### src/rtl/value_weight_stream_fetch.sv
// value_weight_stream_fetch
// Streams weight words out of a parameter ROM that has a fixed 2-cycle
// registered read and no handshake. Reads are issued only against buffer
// credit (FIFO occupancy plus reads still in the ROM pipeline). This means
// every returned word has a guaranteed FIFO slot. Words leave in address
// order 0..OUT_DEPTH-1, wrapping forever. The final word of each pass is
// flagged with data_out_last.

module value_weight_stream_fetch #(
    parameter int TENSOR_SIZE_DIM_0 = 32,
    parameter int PRECISION_0       = 16,
    parameter int PARALLELISM_DIM_0 = 1,
    parameter int PARALLELISM_DIM_1 = 1,
    parameter int OUT_DEPTH         = TENSOR_SIZE_DIM_0 / PARALLELISM_DIM_0,
    parameter int FIFO_DEPTH        = 4,
    parameter int ADDR_WIDTH        = $clog2(OUT_DEPTH) + 1
) (
    input  logic                                   clk,
    input  logic                                   rst,
    output logic [ADDR_WIDTH-1:0]                  rom_addr,
    output logic                                   rom_ce,
    input  logic [PRECISION_0*TENSOR_SIZE_DIM_0-1:0] rom_q,
    output logic [PRECISION_0-1:0]                 data_out [PARALLELISM_DIM_0*PARALLELISM_DIM_1],
    output logic                                   data_out_valid,
    output logic                                   data_out_last,
    input  logic                                   data_out_ready
);

    localparam int P      = PARALLELISM_DIM_0 * PARALLELISM_DIM_1;
    localparam int LANE_W = PRECISION_0 * P;
    localparam int PTR_W  = (FIFO_DEPTH > 1) ? $clog2(FIFO_DEPTH) : 1;
    localparam int CNT_W  = $clog2(FIFO_DEPTH + 1);
    localparam int SUM_W  = CNT_W + 1;

    // Only the lane bits of a ROM word are ever presented, so only those are buffered.
    function automatic logic [PTR_W-1:0] ptr_inc(input logic [PTR_W-1:0] p);
        if (p == PTR_W'(FIFO_DEPTH - 1)) begin
            return PTR_W'(0);
        end else begin
            return p + PTR_W'(1);
        end
    endfunction

    // Address generator and read tracker (bit 0 = stage 1, bit 1 = stage 2)
    logic [ADDR_WIDTH-1:0] rom_addr_r;
    logic [1:0]            trk_v_r;
    logic [1:0]            trk_last_r;

    // Output FIFO storage, pointers and occupancy
    logic [LANE_W-1:0]     fifo_word_r [FIFO_DEPTH];
    logic                  fifo_last_r [FIFO_DEPTH];
    logic [PTR_W-1:0]      wr_ptr_r;
    logic [PTR_W-1:0]      rd_ptr_r;
    logic [CNT_W-1:0]      count_r;

    // Registered head of the FIFO, driven straight onto the output port
    logic [LANE_W-1:0]     head_word_r;
    logic                  head_last_r;
    logic                  head_valid_r;

    // Next-state terms
    logic [SUM_W-1:0]      credit_sum_s;
    logic                  issue_s;
    logic                  addr_is_last_s;
    logic [ADDR_WIDTH-1:0] addr_next_s;
    logic                  push_s;
    logic                  pop_s;
    logic [PTR_W-1:0]      rd_next_s;
    logic [CNT_W-1:0]      count_next_s;
    logic                  valid_next_s;
    logic [LANE_W-1:0]     head_word_next_s;
    logic                  head_last_next_s;

    // Whole-word fold so the unbuffered upper ROM bits are consumed explicitly.
    logic                  unused_rom_parity_s;
    assign unused_rom_parity_s = ^rom_q;

    // The ROM pipeline advances whenever the block is out of reset, fixing latency at 2.
    assign rom_ce   = !rst;
    assign rom_addr = rom_addr_r;

    // Credit check and address sequencing; a same-cycle pop deliberately gives no credit.
    always_comb begin
        credit_sum_s   = SUM_W'(count_r) + SUM_W'(trk_v_r[0]) + SUM_W'(trk_v_r[1]);
        issue_s        = (credit_sum_s < SUM_W'(FIFO_DEPTH));
        addr_is_last_s = (rom_addr_r == ADDR_WIDTH'(OUT_DEPTH - 1));
        if (addr_is_last_s) begin
            addr_next_s = ADDR_WIDTH'(0);
        end else begin
            addr_next_s = rom_addr_r + ADDR_WIDTH'(1);
        end
    end

    // FIFO bookkeeping and look-ahead of the next head entry for the output register.
    always_comb begin
        push_s = trk_v_r[1];
        pop_s  = head_valid_r && data_out_ready;
        if (pop_s) begin
            rd_next_s = ptr_inc(rd_ptr_r);
        end else begin
            rd_next_s = rd_ptr_r;
        end
        case ({push_s, pop_s})
            2'b10:   count_next_s = count_r + CNT_W'(1);
            2'b01:   count_next_s = count_r - CNT_W'(1);
            default: count_next_s = count_r;
        endcase
        valid_next_s = (count_next_s != CNT_W'(0));
        // A word written into the slot that becomes the head must bypass the array.
        if (push_s && (wr_ptr_r == rd_next_s)) begin
            head_word_next_s = rom_q[LANE_W-1:0];
            head_last_next_s = trk_last_r[1];
        end else begin
            head_word_next_s = fifo_word_r[rd_next_s];
            head_last_next_s = fifo_last_r[rd_next_s];
        end
        if (!valid_next_s) begin
            head_last_next_s = 1'b0;
        end else begin
            head_last_next_s = head_last_next_s;
        end
    end

    // Address counter and 2-stage in-flight tracker; reset discards any ROM data in flight.
    always_ff @(posedge clk) begin
        if (rst) begin
            rom_addr_r <= ADDR_WIDTH'(0);
            trk_v_r    <= 2'b00;
            trk_last_r <= 2'b00;
        end else begin
            if (issue_s) begin
                rom_addr_r <= addr_next_s;
            end
            trk_v_r    <= {trk_v_r[0], issue_s};
            trk_last_r <= {trk_last_r[0], issue_s & addr_is_last_s};
        end
    end

    // FIFO array, pointers, occupancy and registered head/valid/last.
    always_ff @(posedge clk) begin
        if (rst) begin
            for (int i = 0; i < FIFO_DEPTH; i++) begin
                fifo_word_r[i] <= LANE_W'(0);
                fifo_last_r[i] <= 1'b0;
            end
            wr_ptr_r     <= PTR_W'(0);
            rd_ptr_r     <= PTR_W'(0);
            count_r      <= CNT_W'(0);
            head_word_r  <= LANE_W'(0);
            head_last_r  <= 1'b0;
            head_valid_r <= 1'b0;
        end else begin
            if (push_s) begin
                fifo_word_r[wr_ptr_r] <= rom_q[LANE_W-1:0];
                fifo_last_r[wr_ptr_r] <= trk_last_r[1];
                wr_ptr_r              <= ptr_inc(wr_ptr_r);
            end
            rd_ptr_r     <= rd_next_s;
            count_r      <= count_next_s;
            head_word_r  <= head_word_next_s;
            head_last_r  <= head_last_next_s;
            head_valid_r <= valid_next_s;
        end
    end

    // Split the registered head word into output lanes.
    always_comb begin
        for (int j = 0; j < P; j++) begin
            data_out[j] = head_word_r[PRECISION_0*j +: PRECISION_0];
        end
    end

    assign data_out_valid = head_valid_r;
    assign data_out_last  = head_last_r;

    value_weight_stream_fetch_chk #(
        .FIFO_DEPTH (FIFO_DEPTH),
        .CNT_W      (CNT_W)
    ) u_chk (
        .clk   (clk),
        .rst   (rst),
        .push  (push_s),
        .pop   (pop_s),
        .count (count_r)
    );

endmodule

// value_weight_stream_fetch_chk
// Invariants of the credit scheme: the FIFO is never written while full.
module value_weight_stream_fetch_chk #(
    parameter int FIFO_DEPTH = 4,
    parameter int CNT_W      = 3
) (
    input logic             clk,
    input logic             rst,
    input logic             push,
    input logic             pop,
    input logic [CNT_W-1:0] count
);

    a_no_overflow: assert property (@(posedge clk) disable iff (rst)
        !(push && !pop && (count == CNT_W'(FIFO_DEPTH))));

    a_count_bound: assert property (@(posedge clk) disable iff (rst)
        (count <= CNT_W'(FIFO_DEPTH)));

endmodule

### config.mk
export PLATFORM = asap7
export DESIGN_NAME = value_weight_stream_fetch
export DESIGN_NICKNAME = d
export VERILOG_FILES = /design/src/rtl/value_weight_stream_fetch.sv
export SDC_FILE = /design/constraint.sdc
export NUM_CORES = 1
export LEC_CHECK = 0
export ABC_AREA = 1
export BUFFER_PORTS_ARGS = -buffer_cell BUFx4_ASAP7_75t_R
export CAP_MARGIN = 40
export CORE_AREA = 1.2 1.2 17.2 17.4
export CORNER = WC
export CTS_BUF_LIST = BUFx2_ASAP7_75t_R BUFx4_ASAP7_75t_R BUFx8_ASAP7_75t_R
export DETAILED_ROUTE_END_ITERATION = 10
export DIE_AREA = 0 0 18.4 18.6
export PLACE_DENSITY = 0.65
export SLEW_MARGIN = 10
export SYNTH_ARGS = -nofsm -noshare
export SYNTH_HDL_FRONTEND = slang
export SYNTH_SLANG_ARGS = --single-unit
### constraint.sdc
# times in ps, capacitances in fF
create_clock -name clk -period 615 [get_ports clk]
set_input_delay 92.25 -clock clk [delete_from_list [all_inputs] [get_ports clk]]
set_output_delay 92.25 -clock clk [all_outputs]
set_load 3 [all_outputs]
## Yosys cells after proc, flatten, opt, wreduce, memory -nomap -nowiden

Memory sizes are Yosys's and may differ from the RTL's. A register that Yosys moved wholly into a read port is not among the register bits.
Index checks and enable logic that the tools add are counted.

- Bits in writable memories: 68
- Bits in latches: 0
- ROM bits: 0
- Bits of input ports: 515
- Memories: 2
- Register bits after elaboration: 18

Memory list:

| memory | depth | width | read ports | clocked after memory_dff | wr ports | line | text |
|---|---|---|---|---|---|---|---|
| fifo_word_r | 4 | 16 | 1 | 1 | 4 | 50 | `logic [LANE_W-1:0] fifo_word_r [FIFO_DEPTH];` |
| fifo_last_r | 4 | 1 | 1 | 1 | 4 | 51 | `logic fifo_last_r [FIFO_DEPTH];` |

- Bitwise operators: 2
- Multipliers: 0
- Magnitude comparators: 1
- Eq/ne operators: 5
- Shifts and indexed selects: 0
- Mux-type cells: 16
- Divide/modulo/power cells: 0
- Reductions and logical operators: 6
- Add/subtract/negate cells: 7

Operator list:

| operator | count |
|---|---|
| $mux 16 | 1 |
| $reduce_or 16->1 | 1 |
| $mux 2 | 5 |
| $mux 1 | 8 |
| $add 6x1->6 const B | 1 |
| $eq 2x2->1 const B | 3 |
| $eq 6x5->1 const B | 1 |
| $mux 6 | 1 |
| $pmux 3 s2 | 1 |
| $add 2x1->2 const B | 2 |
| $add 3x1->4 | 1 |
| $add 4x1->4 | 1 |
| $lt 4x3->1 const B | 1 |
| $add 3x1->3 const B | 1 |
| $reduce_bool 3->1 | 1 |
| $sub 3x1->3 const B | 1 |
| $eq 2x1->1 const B | 1 |
| $reduce_or 2->1 | 1 |
| $and 1x1->1 | 1 |
| $logic_and 1x1->1 | 1 |
| $logic_not 1->1 | 1 |
| $not 1->1 | 1 |
| $reduce_or 1->1 | 1 |

## Longest topological paths before layout

Gate-level depths: netlist of the first run.

- Word-level depth: 6
- Gate-level depth with buffers: 13
- Mapped depth without buffers: 10

## Least setup slack after synthesis of the first run

Ideal clock, no wire load.

- Path kind: input port to flip-flop
- Start: in data_out_ready
- End: reg head_word_r[5], in the netlist data_out[5], read port of fifo_word_r
- Cell stages on the path: 12
- Path slack: 146.7 ps
- Arrival: 439.1 ps
- Setup time: 29.2 ps
- Path buffers: 3
- Path through: BUFx6f -> INVx3 -> NOR2x1 -> NAND2x1 -> BUFx3 -> NAND3x2 -> NAND2x2 -> NAND2x2 -> INVx5 -> BUFx12f -> NOR2x2 -> NOR2x2

- Word-level cells in the longest chain between the ends: 2

Ends and longest elaborated chain:

| what | line | text |
|---|---|---|
| from (decl) | 26 | `input logic data_out_ready` |
| $logic_and 1x1->1 | 97 | `pop_s = head_valid_r && data_out_ready;` |
| $mux 2 | 98 | `if (pop_s) begin` |
| to (decl) | 57 | `logic [LANE_W-1:0] head_word_r;` |

Every way passes these cells.
A chain may end at the register's enable or synchronous reset.

## Final worst setup path of the first run

- Start: reg head_valid_r, in the netlist data_out_valid
- End: reg head_word_r[5], in the netlist data_out[5], read port of fifo_word_r

- Word-level cells in the longest chain between the ends: 2

Ends and longest elaborated chain:

| what | line | text |
|---|---|---|
| from (decl) | 59 | `logic head_valid_r;` |
| from (signal assigned) | 162 | `head_valid_r <= valid_next_s;` |
| $logic_and 1x1->1 | 97 |  |
| $mux 2 | 98 |  |

Every way passes these cells.

==> results of run 1 <==
==> cells by family after synthesis <==
logic type                 after synthesis  synth area share (%)
AOI/OAI and AO/OA                      177                  28.2
xor gates and xnor gates                 3                 0.628
and+or+nand+nor                        156                  22.8
buffers and inverters                  108                  8.96
adders and majority gates                1                 0.266
DFF                                    103                  39.2
==> metrics by stage <==
step           total power, mW  std cells
2_1_floorplan            0.271        548
3_3_place_gp             0.283        693
3_5_place_dp             0.283        693
4_1_cts                  0.362        708
5_1_grt                  0.371        708
6_report                 0.359        708
==> state kept, by name, summed over array words and instances, names as in the netlist <==
name / count
fifo_word_r: 64
data_out: 16
rom_addr: 6
fifo_last_r: 4
count_r: 3
rd_ptr_r: 2
trk_last_r: 2
trk_v_r: 2
wr_ptr_r: 2
data_out_last: 1
data_out_valid: 1
==> power by group <==
part,internal (mW),total [mW],switching (mW)
registers,0.169,0.176,0.00680
logic,0.0352,0.0995,0.0635
clock network,0.0294,0.0836,0.0542
total,0.233,0.359,0.125
==> routing by layer <==
metal  share of wire [%]  track usage [%]  wire, um  up-vias
M5                   2.6             1.19        36        0
M4                   5.8             1.79        81       31
M1                     -                -         -     1872
M3                    49             10.3       681      150
M6                     0                0         0        0
M2                    43             11.9       603     2545
M7                     0                0         0        -
==> cell usage after synthesis, drive strengths merged (5+ instances only) <==
library cell and count:
AO21 20, BUF 34, DFFHQN 103, AND2 20, NOR2 85, INV 74, OAI21 53, NAND3 5
OAI22 51, NAND2 23, AOI21 46, NOR3 21
==> worst max-delay path, delay by kind of cell, from the launching register on <==
family	cells	cell delay, ps
buffers and inverters	3	176
AO/OA/AOI/OAI	3	105
AND/OR/NAND/NOR	3	86
flip-flops	1	137
==> layout make-up <==
class	instances	area share (%)
well taps	118	4.07
multi-input cells	337	47.1
clock inverters	5	0.863
repair buffers	61	6.99
clock buffers	10	1.29
flip-flops and latches	103	35.6
inverters	74	4.16
==> final timing paths <==
check / start / to / slack (ps) / cells after the start
setup / recovery: data_out_valid / data_out[5] / 79 / 9
hold / removal: rst / trk_v_r[1] / 32 / 2
setup reg to reg: data_out_valid / data_out[5] / 79 / 9
hold reg to reg: trk_last_r[0] / trk_last_r[1] / 73 / 1
==> flow_summary.ini, run 1 <==
[status]
status = finished, final reports clean

[layout]
final_area_um2 = 84.5
layout.nets = 1102
antennaDiodeCount = 0
layout_common_cells = 103 x DFFHQNx1, 67 x INVx1, 63 x NOR2x1, 53 x OAI21x1, 52 x BUFx4
area_growth_pct = 10.2
fillers = 1186
final_common_cell = DFFHQNx1
drive_gt1_share_pct = 24.2
fin_util_pct = 33.3
seq_area_um2 = 30.0
multiInputGateArea_um2 = 39.7

[cts]
post-cts-setup-buffers = 0
cts.reportedPaths.clkPinSlew_ps = 45
cts_resized = 0
ctsHoldBuffers = 0
cts_sinks = 103
clk_latency_ps = 99
cts-root-buf = BUFx4
cts_tree = built
cts_buffers = 9
htree_levels = 3
clk_path_buf_depth = 2

[logic_synthesis]
ys_ff_latch = 103
yosysWarningCount = 1
netlist_area_um2 = 76.6
synth_area_leaders = DFFHQNx1 39%, OAI22x1 9.7%, OAI21x1 8.1%, NOR2x1 7.2%, AOI21x1 7.0%
syn_inst = 548
avgSynthCellArea_um2 = 0.140
synth.distinct_cells = 32
synth_ff_type = DFFHQNx1
async_flop_share_pct = 0
ys_seq_area_share_pct = 39.2
yosysTopAreaCell = DFFHQNx1
synth_nets = 1064
synth_top_cell_area_share_pct = 39.2

[placed_design]
io_buffers = 43
gp_congestion = 0.529
hpwl_um = 949
placed_area_um2 = 82.6
dp_slack_ps = 82.7

[timing]
setup_violations = 0
rsz0062_at_grt = false
fmax_ghz = 1.87
fin_crit_ps = 536
final_max_slew_viol_count = 0
tightest_slew_ps = 256
setup_slack_ps = 79.1
finalHoldViolCount = 0
finalSetupTns_ps = 0
fin_crit_sh_pct = 87.1
finClkSkew_ps = 6.95
hold_ws_ps = 32.3
maxSlewHeadroom_pct = 20.0

[routing]
final_antenna_net_count = 0
avgRoutedWirePerCell_um = 1.98
drtIter0Drc = 56
via_count = 4598
drc = 0
wirelength_um = 1400
detail_route.first_pass.iterations = 3
vias_per_cell = 6.49

[floorplanning]
rows = 59
core-area_um2 = 254
die-area_um2 = 342
dieHeight_um = 18.6
io-pin-count = 540
initial_utilization_pct = 30.2
dieWidth_um = 18.4

[critical_path]
required_ps = 695
arrival_ps = 616
path_max_fanout = 33
crit_path_top_delay_cell = DFFHQNx1
path_cells = INVx6 -> AOI21x1 -> INVx4 -> NAND2x2 -> BUFx3 -> OAI21x1 -> OAI21x1 -> NOR2x2 -> NOR2x2
end_kind = register
start_kind = register
cp_slowest_stage_delay_ps = 137
path_class = register to register

[power_and_ir_drop]
pwr_density_cell_nw_per_um2 = 4250
leakage_nw = 1040
ir_drop_uv = 1310

[grt]
grt_max_degree = 36
grt_usage_pct = 5.16
grt_pass1_vias = 4364
grt_remaining_overflow = 0
grt_pass1_wl_um = 2250

[job]
maxCapViolCount = 0

[hold_path]
worstHoldPathType = primary input to register
(Power assumes the default switching activity.)
==> run 2, diff against run 1 <==
--- a/config.mk
+++ b/config.mk
@@ -13,7 +13,7 @@
 export CTS_BUF_LIST = BUFx2_ASAP7_75t_R BUFx4_ASAP7_75t_R BUFx8_ASAP7_75t_R
 export DETAILED_ROUTE_END_ITERATION = 10
 export DIE_AREA = 0 0 18.4 18.6
-export PLACE_DENSITY = 0.65
+export PLACE_DENSITY = 0.77
 export SLEW_MARGIN = 10
 export SYNTH_ARGS = -nofsm -noshare
 export SYNTH_HDL_FRONTEND = slang
==> run 2 against run 1 <==
Final cell count increased by 0.42%; sequential share of layout area is 0.21 points lower; critical endpoint is now data_out[2]; via count rose by 0.72%; count of clock-buffer cells in the layout unchanged; clock power rose by 5.6%; non-clock buffer count up 2; highest routed layer unchanged; global-route usage fell by 0.060 points; sequential power is essentially flat; critical path depth is the same; utilization rose by 0.20 points; die area unchanged.
==> flow_summary.ini, run 2 (synthesis results as in run 1) <==
[status]
status = finished, final reports clean

[cts]
clk_latency_ps = 102
post-cts-setup-buffers = 0
cts_resized = 0
ctsHoldBuffers = 0
htree_levels = 3
cts_sinks = 103
cts.reportedPaths.clkPinSlew_ps = 48
clk_path_buf_depth = 2
cts_buffers = 9
cts_tree = built
cts-root-buf = BUFx4

[layout]
largest_reg_flops = 64
area_growth_pct = 10.9
layout.nets = 1104
final_common_cell = DFFHQNx1
instances_no_fill = 711
fillers = 1127
antennaDiodeCount = 0
layout_common_cells = 103 x DFFHQNx1, 67 x INVx1, 63 x NOR2x1, 53 x OAI21x1, 52 x BUFx4
drive_gt1_share_pct = 24.6
top_register = fifo_word_r

[routing]
drc = 0
wl_m3_um = 668
drtIter0Drc = 51
via_count = 4631
wl_m4_um = 100
vias_per_cell = 6.51
wirelength_um = 1380
final_antenna_net_count = 0
wl_m2_um = 575
avgRoutedWirePerCell_um = 1.94
detail_route.first_pass.iterations = 3

[power_and_ir_drop]
ir_drop_uv = 1270
pwr_density_cell_nw_per_um2 = 4280
leakage_nw = 1040

[floorplanning]
dieWidth_um = 18.4
rows = 59
dieHeight_um = 18.6
io-pin-count = 540
initial_utilization_pct = 30.2
die-area_um2 = 342
core-area_um2 = 254

[placed_design]
gp_congestion = 0.513
hpwl_um = 946
io_buffers = 43
dp.cells = 695

[timing]
finClkSkew_ps = 8.52
final_max_slew_viol_count = 0
tightest_slew_ps = 256
finalHoldViolCount = 0
rsz0062_at_grt = false
finalSetupTns_ps = 0
fin_crit_sh_pct = 94.3
fin_crit_ps = 580
maxSlewHeadroom_pct = 20.1
setup_violations = 0
fmax_ghz = 1.72

[critical_path]
r2r_setup_slack_ps = 35
required_ps = 713
crit_path_start = data_out_valid
path_max_fanout = 18
end_kind = register
timing.rr.start = data_out_valid
path_class = register to register
start_kind = register
arrival_ps = 679

[grt]
grt_pass1_vias = 4416
grt_max_degree = 36
grt_remaining_overflow = 0
grt_pass1_wl_um = 2250
grt_usage_pct = 5.10

[job]
maxCapViolCount = 0

[hold_path]
worstHoldPathType = primary input to register
hold_start = rst
## run 2: path summary, 6_finish.rpt
path                   end  cells past startpoint
max reg2reg    data_out[2]                      9
max            data_out[2]                      9
min          trk_last_r[1]                      2
min reg2reg  trk_last_r[1]                      1
## run 2: area by class of cell
type | count | area [um2] | share of cell area, %
multi-input cells | 337 | 39.7 | 46.8
flip-flops and latches | 103 | 30.0 | 35.3
clock buffers | 10 | 0.991 | 1.17
repair buffers | 63 | 5.89 | 6.93
clock inverters | 6 | 1.36 | 1.60
well taps | 118 | 3.44 | 4.05
inverters | 74 | 3.51 | 4.14
## run 2: per-layer routing
layer	up-vias	GRT usage [%]	part of all wire, %
M4	30	1.77	7.3
M2	2551	11.9	42
M3	174	10.0	48
M7	-	0	0
M6	0	0	0
M5	0	1.23	2.5
M1	1876	-	-
## run 2: power breakdown
group / leakage (nW) / internal [mW] / switching (mW) / total (mW)
clock: 29.4 / 0.0290 / 0.0593 / 0.0883
sequential: 266 / 0.169 / 0.00688 / 0.176
combinational: 742 / 0.0354 / 0.0636 / 0.0997
total: 1040 / 0.233 / 0.130 / 0.364
## run 2: metrics by stage
step | instance area [um2] | utilization, % | power [mW] | hold WS (ps) | setup WS [ps]
final | 85.0 | 33.5 | 0.364 | 29.7 | 34.9
after global placement | 82.6 | 32.6 | 0.282 | 72.0 | 30.5
after floorplan | 76.6 | - | 0.271 | 71.7 | 147
after detailed placement | 82.6 | 32.6 | 0.283 | 72.1 | 24.0
after global routing | 85.0 | 33.5 | 0.376 | 23.5 | 8.55
after CTS | 85.0 | 33.5 | 0.366 | 26.6 | 31.6
## run 2: worst max-delay path: stages (launching register included)
cell and delay [ps]:
DFFHQNx1 137, NOR2x1 54, NAND2x1 70, NAND2x2 31, NAND2x2 25, NAND2x2 22, NAND2x2 91, INVx5 87
NOR2x1 32, NOR2x1 20
==> run 3, diff against run 2 <==
--- a/config.mk
+++ b/config.mk
@@ -5,15 +5,14 @@
 export SDC_FILE = /design/constraint.sdc
 export NUM_CORES = 1
 export LEC_CHECK = 0
-export ABC_AREA = 1
 export BUFFER_PORTS_ARGS = -buffer_cell BUFx4_ASAP7_75t_R
 export CAP_MARGIN = 40
-export CORE_AREA = 1.2 1.2 17.2 17.4
+export CORE_AREA = 1.2 1.2 17.3 17.5
 export CORNER = WC
 export CTS_BUF_LIST = BUFx2_ASAP7_75t_R BUFx4_ASAP7_75t_R BUFx8_ASAP7_75t_R
 export DETAILED_ROUTE_END_ITERATION = 10
-export DIE_AREA = 0 0 18.4 18.6
-export PLACE_DENSITY = 0.77
+export DIE_AREA = 0 0 18.5 18.7
+export PLACE_DENSITY = 0.74
 export SLEW_MARGIN = 10
 export SYNTH_ARGS = -nofsm -noshare
 export SYNTH_HDL_FRONTEND = slang
==> run 3 against run 2 <==
Sequential power rose by 15%; sequential share of layout area grew 2.9 points; utilization down 2.8 points; combinational power is 70% higher; fmax grew 3.8%; hold slack improved by 4.8 ps; critical endpoint is now data_out[8]; critical path depth shrank 3.
==> flow_summary.ini, run 3 <==
[timing]
rsz0062_at_grt = false
fin_crit_sh_pct = 90.9
fin_crit_ps = 559
final_max_slew_viol_count = 0
finalSetupTns_ps = 0
setup_violations = 0
tightest_slew_ps = 253
fmax_ghz = 1.79
finalHoldViolCount = 0
finClkSkew_ps = 7.68
hold_ws_ps = 34.5
maxSlewHeadroom_pct = 21.0

[critical_path]
cp_slowest_stage_delay_ps = 119
r2r_setup_slack_ps = 56
path_class = register to register
start_kind = register
path_max_fanout = 15
crit_path_top_delay_cell = DFFHQNx1
reg2reg_depth = 6
arrival_ps = 632
end_kind = register
path_cells = INVx1 -> AND3x1 -> XNOR2x1 -> OR3x1 -> OA211x2 -> AOI21x1
timing.rr.start = rd_ptr_r[0]
required_ps = 688
timing.rr.end = data_out[8]

[logic_synthesis]
avgSynthCellArea_um2 = 0.134
yosysWarningCount = 1
synth_compound_area_share_pct = 31.4
yosysTopAreaCell = DFFHQNx1
synth_top_cell_area_share_pct = 41.8
ys_ff_latch = 103
synth_ff_type = DFFHQNx1
syn_inst = 534
synth_area_leaders = DFFHQNx1 42%, OA21x2 9.2%, OAI21x1 9.1%, AND3x1 5.2%, OR3x1 3.4%
synth_common_cells = 103 x DFFHQNx1, 65 x OA21x2, 56 x OAI21x1, 52 x INVx1, 43 x AND3x1
ys_seq_area_share_pct = 41.8
netlist_area_um2 = 71.8
synth.distinct_cells = 37
synthSimpleGateAreaFrac_pct = 15.1
synth_most_common_cell = DFFHQNx1
synth_fa_ha_area_share_pct = 0.467
async_flop_share_pct = 0
synthXorXnorAreaFrac_pct = 2.07
synth_nets = 1050
synth_comb_area_leader = compound AO/OA/AOI/OAI gates

[power_and_ir_drop]
ir_drop_uv = 1500
pwr_density_cell_nw_per_um2 = 5850
leakage_nw = 1020

[cts]
htree_levels = 3
cts-root-buf = BUFx4
cts_tree = built
ctsHoldBuffers = 0
cts.reportedPaths.clkPinSlew_ps = 49
clk_path_buf_depth = 2
cts_resized = 0
cts_sinks = 103
post-cts-setup-buffers = 0
clk_latency_ps = 100
cts_buffers = 9

[hold_path]
hold_start = rom_q[14]
holdPathStages = 2
worstHoldPathType = primary input to register
min_to = fifo_word_r[3][14]

[floorplanning]
dieWidth_um = 18.5
rows = 59
core-area_um2 = 255
dieHeight_um = 18.7
die-area_um2 = 346
initial_utilization_pct = 28.1
io-pin-count = 540

[routing]
wl_m2_um = 576
wirelength_um = 1400
drtIter0Drc = 84
drc = 0
final_antenna_net_count = 0
via_count = 4752
detail_route.first_pass.iterations = 4
vias_per_cell = 6.99
wl_m4_um = 132
avgRoutedWirePerCell_um = 2.05
wl_m3_um = 652

[layout]
drive_gt1_share_pct = 32.6
antennaDiodeCount = 0
instances_no_fill = 680
area_growth_pct = 9.32
largest_reg_flops = 64
final_common_cell = DFFHQNx1
top_register = fifo_word_r
layout_common_cells = 103 x DFFHQNx1, 65 x OA21x2, 56 x OAI21x1, 52 x BUFx4, 51 x INVx1
layout.nets = 1073

[placed_design]
hpwl_um = 964
gp_congestion = 0.559
io_buffers = 43
dp.cells = 664

[grt]
grt_max_degree = 34
grt_pass1_wl_um = 2210
grt_usage_pct = 4.98
grt_remaining_overflow = 0
grt_pass1_vias = 4247

[status]
status = finished, final reports clean

[job]
maxCapViolCount = 0
[run 3: cell count changes in the layout (fill, tap and decap cells not counted), moves of 28 or more]
cell	delta
OR3x1	+28
AOI21x1	-29
OAI22x1	-49
NOR2x1	-56
OA21x2	+61
AND3x1	+42
[run 3: power by group]
group,switching (mW),internal [mW]
Clock,0.0547,0.0334
Combinational,0.0789,0.0896
Sequential,0.0141,0.188
Total,0.148,0.310
[run 3: cells by family (layout without fill, tap and decap cells)]
| family | after synthesis | count (layout) |
|---|---|---|
| xor gates and xnor gates | 9 | 9 |
| and+or+nand+nor | 121 | 121 |
| DFF | 103 | 103 |
| AOI/OAI and AO/OA | 199 | 199 |
| adders and majority gates | 2 | 2 |
| buffers and inverters | 100 | 128 |
[run 3: worst max path at each step]
| stage | start | endpoint | slack, ps | cells past startpoint |
|---|---|---|---|---|
| after detailed placement | data_out_valid | data_out[8] | 79 | 6 |
| after CTS | rd_ptr_r[0] | data_out[8] | 67 | 6 |
| after global routing | rd_ptr_r[0] | data_out[8] | 40 | 6 |
| after floorplan | data_out_valid | data_out_last | 163 | 11 |
| after global placement | data_out_valid | data_out[8] | 81 | 6 |
| final | rd_ptr_r[0] | data_out[8] | 56 | 6 |
[run 3: layer usage]
metal / vias to the layer above / share of wire (%) / track usage, %
M6: 0 / 0 / 0
M7: - / 0 / 0
M4: 33 / 9.5 / 2.12
M2: 2632 / 41 / 11.7
M5: 0 / 2.5 / 1.22
M3: 211 / 47 / 9.35
M1: 1876 / - / -
[run 3: metrics by stage]
step,area (um2),utilization (%),power [mW],setup WS (ps)
after detailed placement,76.7,30.0,0.380,79.0
after global placement,76.7,30.0,0.379,80.7
after global routing,78.5,30.7,0.475,40.2
after floorplan,71.8,-,0.351,163
after CTS,78.5,30.7,0.462,66.8
final,78.5,30.7,0.459,56.0
[run 3: final cells by class]
cell class,instances,area [um2]
clock buffers,11,1.27
clock inverters,5,0.496
fillers,1150,177
inverters,55,2.58
multi-input cells,331,35.2
flip-flops and latches,103,30.0
well taps,118,3.44
repair buffers,57,5.45
[run 3: worst max-delay path, delay by kind of cell, from the launching register on]
kind	cells	cell delay, ps
AOI/OAI and AO/OA	2	81
DFF	1	119
buffers and inverters	1	51
xor gates and xnor gates	1	103
and+or+nand+nor	2	174
